`config.mk`:
```
export PLATFORM = asap7
export DESIGN_NAME = sprite_update_scheduler
export DESIGN_NICKNAME = d
export VERILOG_FILES = /design/src/rtl/sprite_update_scheduler.sv
export SDC_FILE = /design/constraint.sdc
export NUM_CORES = 1
export LEC_CHECK = 0
export BUFFER_PORTS_ARGS = -buffer_cell BUFx2_ASAP7_75t_R
export CAP_MARGIN = 20
export CORE_MARGIN = 0.5
export CORE_UTILIZATION = 55
export CORNER = TC
export CTS_CLUSTER_DIAMETER = 30
export CTS_CLUSTER_SIZE = 8
export DETAILED_ROUTE_END_ITERATION = 8
export PLACE_DENSITY = 0.81
export SYNTH_ARGS = -nofsm -noshare
export SYNTH_HDL_FRONTEND = slang
export SYNTH_SLANG_ARGS = --single-unit
```
`constraint.sdc`:
```
# times in ps, capacitances in fF
create_clock -name master_clk -period 338 [get_ports master_clk]
set_input_delay 33.8 -clock master_clk [delete_from_list [all_inputs] [get_ports master_clk]]
set_output_delay 33.8 -clock master_clk [all_outputs]
set_load 1 [all_outputs]
```
`src/rtl/sprite_update_scheduler.sv`:
```
// sprite_update_scheduler: round-robin capture of sprite positions, committed to the renderer at vblank.
// Define SPRITE_CLAMP_EN to saturate accepted positions to the playfield and flag clamping.
module sprite_update_scheduler #(
    parameter int NUM_SPRITES = 4,
    parameter int X_W = 10,
    parameter int Y_W = 9,
    parameter int X_MIN = 11,
    parameter int X_MAX = 609,
    parameter int Y_MIN = 21,
    parameter int Y_MAX = 449
) (
    input  logic                     master_clk,
    input  logic                     reset,
    input  logic                     vblank_start,
    input  logic [NUM_SPRITES-1:0]   req,
    input  logic [NUM_SPRITES*X_W-1:0] req_x,
    input  logic [NUM_SPRITES*Y_W-1:0] req_y,
    output logic [NUM_SPRITES-1:0]   grant,
    output logic [NUM_SPRITES*X_W-1:0] active_x,
    output logic [NUM_SPRITES*Y_W-1:0] active_y,
    output logic [NUM_SPRITES-1:0]   active_valid,
    output logic                     commit,
    output logic [15:0]              frame_count,
    output logic                     clamp_hit
);
    localparam int PTR_W = NUM_SPRITES > 1 ? $clog2(NUM_SPRITES) : 1;
`ifdef SPRITE_CLAMP_EN
    localparam bit CLAMP_EN = 1'b1;
`else
    localparam bit CLAMP_EN = 1'b0;
`endif

    typedef enum logic {ACCEPT, COMMIT} state_t;
    state_t state;

    logic [PTR_W-1:0] ptr, idx, winIdx, nextPtr;
    logic found, altered;
    logic [NUM_SPRITES*X_W-1:0] pendX;
    logic [NUM_SPRITES*Y_W-1:0] pendY;
    logic [NUM_SPRITES-1:0] pendDirty;
    logic [X_W-1:0] selX, accX;
    logic [Y_W-1:0] selY, accY;

    // Rotating priority: first requester at or above the pointer wins.
    always_comb begin
        found = 1'b0;
        winIdx = '0;
        idx = '0;
        for (int k = 0; k < NUM_SPRITES; k++) begin
            idx = PTR_W'((int'(ptr) + k) % NUM_SPRITES);
            if (!found && req[idx]) begin
                found = 1'b1;
                winIdx = idx;
            end
        end
        nextPtr = (int'(winIdx) == NUM_SPRITES - 1) ? '0 : winIdx + 1'b1;
        selX = req_x[int'(winIdx)*X_W +: X_W];
        selY = req_y[int'(winIdx)*Y_W +: Y_W];
        accX = !CLAMP_EN ? selX : selX < X_W'(X_MIN) ? X_W'(X_MIN) : selX > X_W'(X_MAX) ? X_W'(X_MAX) : selX;
        accY = !CLAMP_EN ? selY : selY < Y_W'(Y_MIN) ? Y_W'(Y_MIN) : selY > Y_W'(Y_MAX) ? Y_W'(Y_MAX) : selY;
        altered = (accX != selX) || (accY != selY);
    end

    always_ff @(posedge master_clk) begin
        if (reset) begin
            state <= ACCEPT;
            ptr <= '0;
            grant <= '0;
            commit <= 1'b0;
            pendX <= '0;
            pendY <= '0;
            pendDirty <= '0;
            active_x <= '0;
            active_y <= '0;
            active_valid <= '0;
            frame_count <= '0;
            clamp_hit <= 1'b0;
        end else begin
            grant <= '0;
            commit <= 1'b0;
            if (state == COMMIT) begin
                for (int i = 0; i < NUM_SPRITES; i++) begin
                    if (pendDirty[i]) begin
                        active_x[i*X_W +: X_W] <= pendX[i*X_W +: X_W];
                        active_y[i*Y_W +: Y_W] <= pendY[i*Y_W +: Y_W];
                    end
                end
                active_valid <= active_valid | pendDirty;
                pendDirty <= '0;
                commit <= 1'b1;
                frame_count <= frame_count + 16'd1;
                state <= ACCEPT;
            end else if (vblank_start) begin
                state <= COMMIT;
            end else if (found) begin
                grant <= NUM_SPRITES'(1) << winIdx;
                pendX[int'(winIdx)*X_W +: X_W] <= accX;
                pendY[int'(winIdx)*Y_W +: Y_W] <= accY;
                pendDirty[winIdx] <= 1'b1;
                ptr <= nextPtr;
                clamp_hit <= clamp_hit | altered;
            end
        end
    end
endmodule

```
* After elaboration in Yosys (flattened, before gate mapping)
Cells that the tools add are included.
** Operators by class
- Equal/unequal tests :: 1
- $mul :: 2
- Bitwise gates (word level) :: 5
- Add/subtract/negate cells :: 7
- Magnitude comparators :: 6
- Reductions and logical operators :: 15
- Shifts and indexed selects :: 7
- Muxes and demuxes :: 23
** Operators with widths (number)
- $neg A6 Y33 :: 2
- $bwmux W40 :: 1
- $shift A10 B33 Y40 const A :: 1
- $shiftx A10 B33 Y40 :: 1
- $shiftx A40 B32 Y10 :: 1
- $bwmux W36 :: 1
- $shift A9 B33 Y36 const A :: 1
- $shiftx A36 B32 Y9 :: 1
- $shiftx A9 B33 Y36 :: 1
- $add A16 B1 Y16 const B :: 1
- $lt A2 B3 Y1 const B :: 5
- $mux W1 :: 11
- $mux W2 :: 5
- $reduce_and A2 Y1 :: 5
- $bmux W1 S2 :: 4
- $or A4 B4 Y4 :: 2
- $mul A2 B4 Y6 const B :: 1
- $mul A2 B3 Y5 const B :: 1
- $add A2 B1 Y2 const B :: 2
- $add A2 B2 Y2 const B :: 2
- $logic_and A1 B1 Y1 :: 4
- $reduce_or A4 Y1 :: 1
- $shl A1 B2 Y4 const A :: 1
- $logic_not A1 Y1 :: 3
- other kinds (6) :: 8
** Storage, ports and cells
- Flip-flop bits (word level) :: 184
- Bits of input ports :: 83

* Depth between registers and ports, before layout
Gate-level depths: netlist of the first run.
- Depth after elaboration :: 17
- Mapped depth :: 8

* Worst setup path after synthesis of the first run
OpenSTA, ideal clock, no wires.
- Path type :: reg-to-reg
- Start :: reg state
- End :: reg frame_count[15]
- Path buffers :: 1
- Setup slack :: 28.0 ps
- Cell stages (with the launch flop) :: 7
- Setup time :: 21.6 ps
- Data required time :: 316.4 ps
- Clock period less this slack :: 310.0 ps
- Data arrival time :: 288.4 ps
- Cell sequence :: DFFHQNx1 BUFx6f OR5x1 OR5x1 OR4x1 OR3x1 AOI21x1
** RTL lines
- start: declaration :: line 34 : state_t state;
- start signal: assignment :: line 66 : state <= ACCEPT;
- start signal: assignment :: line 92 : state <= ACCEPT;
- start signal: assignment :: line 94 : state <= COMMIT;
- end signal: assignment :: line 91 : frame_count <= frame_count + 16'd1;
- end: declaration :: line 23 : output logic [15:0] frame_count,

* Worst setup path after layout of the first run
- Start :: reg frame_count[1]
- End :: reg frame_count[15]
** Between the ends
- Word-level cells in the longest chain between the ends :: 1
** RTL lines (line)
- $add A16 B1 Y16 :: 91
No other way between the ends.
A chain may end at the register's enable or synchronous reset.

==> results of run 1 <==
registers in the layout (all words and copies together), names as in the netlist:
register / flops
grant: 4
commit: 1
active_y: 36
pendX: 40
ptr: 2
pendY: 36
state: 1
active_x: 40
active_valid: 4
frame_count: 16
pendDirty: 4
synthesized netlist by cell type, types with 3 or more instances:
cell type / number / area, sq um
BUFx2: 72 / 5.25
OAI21x1: 7 / 0.816
AOI21x1: 23 / 2.68
AND4x1: 57 / 5.82
INVx1: 113 / 4.94
OA211x2: 80 / 9.33
OR4x1: 4 / 0.408
NAND2x1: 92 / 8.05
OR3x1: 6 / 0.525
OA21x2: 23 / 2.35
AO21x1: 59 / 5.16
NOR2x1: 62 / 5.42
DFFHQNx1: 184 / 53.7
AND2x2: 5 / 0.437
AND3x1: 36 / 3.15
XNOR2x2: 3 / 0.481
OR2x2: 3 / 0.262
worst max-delay path by stage:
stage,end,slack (ps),cells after the start
3_5_place_dp,frame_count[15],39,5
4_1_cts,frame_count[15],33,5
6_report,frame_count[15],31,5
2_1_floorplan,frame_count[15],28,6
3_3_place_gp,frame_count[15],42,5
5_1_grt,frame_count[15],25,5
layout make-up:
class | count | area [sq um] | share of cell area
clock buffers | 24 | 4.96 | 0.0350
clock inverters | 8 | 1.22 | 0.00865
inverters | 113 | 4.99 | 0.0352
multi-input cells | 470 | 46.5 | 0.328
flip-flops and latches | 184 | 53.7 | 0.379
well taps | 104 | 3.03 | 0.0214
tie cells | 1 | 0.0437 | 0.000309
repair buffers | 360 | 27.2 | 0.192
stage by stage:
step / power [W] / std cells / setup WS [ps] / hold slack (ps) / area (sq um)
final: 0.00143 / 1264 / 31.3 / 3.94 / 142
after global routing: 0.00146 / 1264 / 24.9 / 0.0774 / 142
after CTS: 0.00143 / 1249 / 32.8 / 0.310 / 140
after detailed placement: 0.000861 / 1083 / 39.5 / 55.6 / 124
after global placement: 0.000860 / 1083 / 42.0 / 56.1 / 124
after floorplan: 0.000823 / 841 / 28.0 / 36.4 / 110
cells by family after synthesis:
group | Yosys count | share of synthesized area
AND/OR/NAND/NOR | 268 | 0.221
AO/OA/AOI/OAI | 197 | 0.192
buffers and inverters | 186 | 0.0936
flip-flops | 184 | 0.486
XOR/XNOR | 5 | 0.00739
other | 1 | 0.000396
layer usage:
layer  up-vias  GRT usage
M1        3412          -
M6           0          0
M4         125     0.0335
M2        4474      0.270
M7           -          0
M3         553      0.236
M5           0     0.0353
worst register-to-register path, stage by stage, from the launching register on:
cell	delay [ps]
DFFHQNx1	66
OR5x1	53
OR5x1	62
OR4x1	58
OR3x1	37
AOI21x1	12
what timing repair did:
action,CTS,global route
setup buffers,0,0
hold buffers,134,15
hold endpoints to repair,78,15
report_power, final:
part	total [W]	switching, W	internal (W)
clock network	0.000567	0.000249	0.000318
registers	0.000695	0.0000149	0.000680
logic	0.000173	0.0000898	0.0000831
total	0.00143	0.000354	0.00108
==> flow_summary.json, run 1 <==
{
  "synth_seq_area_share": 0.486,
  "cts-root-buf": "BUFx4",
  "htree_levels": 4,
  "cts.path.max_buffers": 2,
  "crit_fanout": 5,
  "highest_layer": "M5",
  "min_period_ps": 307,
  "place.gp.congestion": 0.541,
  "finClkSkew_ps": 6.26,
  "powerDensity_mw_per_mm2": 10100,
  "synth.avg_cell_area_sq_um": 0.131,
  "timing.rr.start": "frame_count[1]",
  "design.core.area_sq_um": 198,
  "mostFrequentLayoutCell": "BUFx2",
  "cp-end-kind": "register",
  "worst-path-buf-inv": 0,
  "path_common_cell": "OR5x1",
  "cts_num_sinks": 184,
  "yosys_warnings": 1,
  "die_h_um": 15.2,
  "viasPerCell": 6.78,
  "worstPathRequired_ps": 404,
  "grt_usage": 0.117,
  "grt_overflow": 0,
  "grt_pass1_vias": 7905,
  "utilization": 0.715,
  "crit_start": "frame_count[1]",
  "worstHoldPathCells": 4,
  "status": "finished clean",
  "wl_m3_um": 1100,
  "crit_chain": "OR5x1 > OR5x1 > OR4x1 > OR3x1 > AOI21x1",
  "min_to": "pendX[5]",
  "final.fill_count": 897,
  "routed_wl_um": 2220,
  "drc": 0,
  "ir_worst_vdd_v": 0.00440,
  "drive_gt1_frac": 0.438,
  "drt-pass1-iter-count": 4,
  "setup_viol": 0,
  "tightest_slew_ps": 181,
  "netlist_area_sq_um": 110,
  "num_antenna_cells": 0,
  "ios": 185,
  "clk_pin_slew_ps": 18,
  "fin_nets": 1230,
  "wl_per_cell_um": 1.76,
  "rr_endpoint": "frame_count[15]",
  "p_leak_nw": 140,
  "synthFlopType": "DFFHQNx1",
  "fin_crit_sh": 0.907,
  "max_freq_mhz": 3260,
  "grt_max_degree": 66,
  "synthCells": 841,
  "final_cell_mix": "BUFx2, DFFHQNx1, INVx1",
  "cts_buffers": 17,
  "wl_m2_um": 813,
  "cts_tree": "done",
  "synthDistinctLibCells": 27,
  "ant_nets": 0,
  "path_class": "register to register",
  "setup_tns_ps": 0,
  "fp-row-count": 52,
  "io_buffer_count": 183,
  "drtIter0Drc": 322,
  "fp.dieArea_sq_um": 230,
  "async_flop_share": 0,
  "hold_viol": 0,
  "post_cts_resized": 0,
  "syn-num-nets": 924,
  "synthToLayoutAreaGrowth_pct": 28.1,
  "rsz0062_at_grt": "no",
  "r2r_setup_slack_ps": 31,
  "initial_core_util": 0.558,
  "m4WireLength_um": 217,
  "grt_pass1_wl_um": 3550,
  "post-dp-hpwl_um": 1410,
  "drv_slew": 0,
  "crit_family": "simple AND/OR/NAND/NOR gates",
  "slowest_delay_ps": 66,
  "crit_slowest_cell": "DFFHQNx1",
  "synth-seq-cells": 184,
  "worstHoldStart": "req_x[5]",
  "clk_latency_ps": 85,
  "die_w_um": 15.2,
  "hp-class": "input pin to register",
  "num_vias": 8564,
  "worstSetupStartpointType": "register",
  "cp.arrival_ps": 372,
  "timing.slew.headroom": 0.433,
  "maxCapViolations": 0,
  "r2r_cells": 5
}
Power figures use the tool's default switching activity.
==> inputs of run 2 (changes only) <==
--- a/config.mk
+++ b/config.mk
@@ -14,6 +14,7 @@
 export CTS_CLUSTER_SIZE = 8
 export DETAILED_ROUTE_END_ITERATION = 8
 export PLACE_DENSITY = 0.81
+export RECOVER_POWER = 50
 export SYNTH_ARGS = -nofsm -noshare
 export SYNTH_HDL_FRONTEND = slang
 export SYNTH_SLANG_ARGS = --single-unit
==> flow_summary.json, run 2 (synthesis gave the netlist of run 1 again) <==
{
  "mostFrequentLayoutCell": "BUFx2",
  "place.gp.congestion": 0.541,
  "grt_overflow": 0,
  "powerDensity_mw_per_mm2": 10100,
  "busiest_layer": "M2",
  "r2r_setup_slack_ps": 32,
  "worstPathRequired_ps": 404,
  "reg_top3": "active_x (40), pendX (40)",
  "routed_wl_um": 2220,
  "holdWs_ps": 3.89,
  "cp-end-kind": "register",
  "wl_m3_um": 1110,
  "hp-class": "input pin to register",
  "m2_usage": 0.270,
  "design.core.area_sq_um": 198,
  "grt_pass1_vias": 7905,
  "status": "finished clean",
  "fin_crit_sh": 0.905,
  "path_class": "register to register",
  "register_area_sq_um": 53.7,
  "drive_gt1_frac": 0.438,
  "max_freq_mhz": 3270,
  "drv_slew": 0,
  "cts-root-buf": "BUFx4",
  "io_buffer_count": 183,
  "post-dp-hpwl_um": 1410,
  "clk_pin_slew_ps": 18,
  "timing.slew.headroom": 0.464,
  "worstSetupStartpointType": "register",
  "initial_core_util": 0.558,
  "crit_start": "frame_count[1]",
  "finClkSkew_ps": 6.23,
  "die_h_um": 15.2,
  "m3_usage": 0.236,
  "num_antenna_cells": 0,
  "drtIter0Drc": 314,
  "ir_worst_vdd_v": 0.00440,
  "ant_nets": 0,
  "drt-pass1-iter-count": 4,
  "cts.path.max_buffers": 2,
  "r2r_cells": 5,
  "viasPerCell": 6.81,
  "rsz0062_at_grt": "no",
  "grt_usage": 0.117,
  "wl_per_cell_um": 1.76,
  "cts_buffers": 17,
  "p_leak_nw": 139,
  "grt_util_m4": 0.0335,
  "fin_nets": 1230,
  "tightest_slew_ps": 171,
  "grt_pass1_wl_um": 3550,
  "crit_fanout": 5,
  "hold_viol": 0,
  "drc": 0,
  "m4WireLength_um": 227,
  "crit_path_end": "frame_count[15]",
  "cts_setup_buffers": 0,
  "setup_viol": 0,
  "min_period_ps": 306,
  "timing.rr.start": "frame_count[1]",
  "setup_tns_ps": 0,
  "grt_max_degree": 66,
  "cts_tree": "done",
  "cp.arrival_ps": 372,
  "maxCapViolations": 0,
  "synthToLayoutAreaGrowth_pct": 28.0,
  "htree_levels": 4,
  "die_w_um": 15.2,
  "num_vias": 8602,
  "wl_m2_um": 804,
  "cts_num_sinks": 184,
  "final.fill_count": 899,
  "multiInputGateArea_sq_um": 46.5,
  "rr_endpoint": "frame_count[15]",
  "fp.dieArea_sq_um": 230,
  "ios": 185,
  "utilization": 0.715,
  "fp-row-count": 52,
  "final_cell_mix": "BUFx2, DFFHQNx1, INVx1",
  "clk_latency_ps": 85
}
[run 2: metal layers]
metal / vias to the layer above / part of all wire
M1: 3413 / -
M2: 4472 / 0.36
M3: 590 / 0.50
M4: 127 / 0.10
M5: 0 / 0.039
M6: 0 / 0
M7: - / 0
[run 2: layout make-up]
type                            count  share of cell area
Sequential cell                   184               0.379
Multi-Input combinational cell    470               0.328
Timing Repair Buffer              360               0.192
Inverter                          113              0.0353
Clock buffer                       24              0.0350
Tap cell                          104              0.0214
Clock inverter                      8             0.00866
Tie cell                            1            0.000309
[run 2: critical path, stage by stage (launching register included)]
cell      delay, ps
DFFHQNx1         65
OR5x1            52
OR5x1            62
OR4x1            57
OR3x1            37
AOI21x1          13
[run 2: worst min path at each step]
| stage | startpoint | end | slack, ps | cells past startpoint |
|---|---|---|---|---|
| global route | req_x[5] | pendX[5] | 0.08 | 4 |
| detailed placement | vblank_start | state | 56 | 2 |
| global placement | vblank_start | state | 56 | 2 |
| CTS | req_x[1] | pendX[1] | 0.3 | 4 |
| floorplan | vblank_start | state | 36 | 1 |
| finish | req_x[5] | pendX[5] | 4 | 4 |
[run 2: per-stage QoR]
| step | power, W | setup WS [ps] | instance area (sq um) | std cells |
|---|---|---|---|---|
| floorplan | 0.000823 | 28.0 | 110 | 841 |
| global placement | 0.000860 | 42.0 | 124 | 1083 |
| detailed placement | 0.000861 | 39.5 | 124 | 1083 |
| CTS | 0.00143 | 32.8 | 140 | 1249 |
| global route | 0.00146 | 25.6 | 141 | 1264 |
| finish | 0.00143 | 32.2 | 141 | 1264 |
[run 2: power breakdown]
| group | switching (W) | leakage (nW) | internal [W] |
|---|---|---|---|
| Sequential | 0.0000149 | 40.5 | 0.000680 |
| Combinational | 0.0000898 | 90.5 | 0.0000830 |
| Clock | 0.000249 | 8.42 | 0.000318 |
| Total | 0.000354 | 139 | 0.00108 |
[run 2: what timing repair did]
item,4_1_cts,5_1_grt
hold endpoints to repair,78,15
hold buffers,134,15
resized for setup,0,0
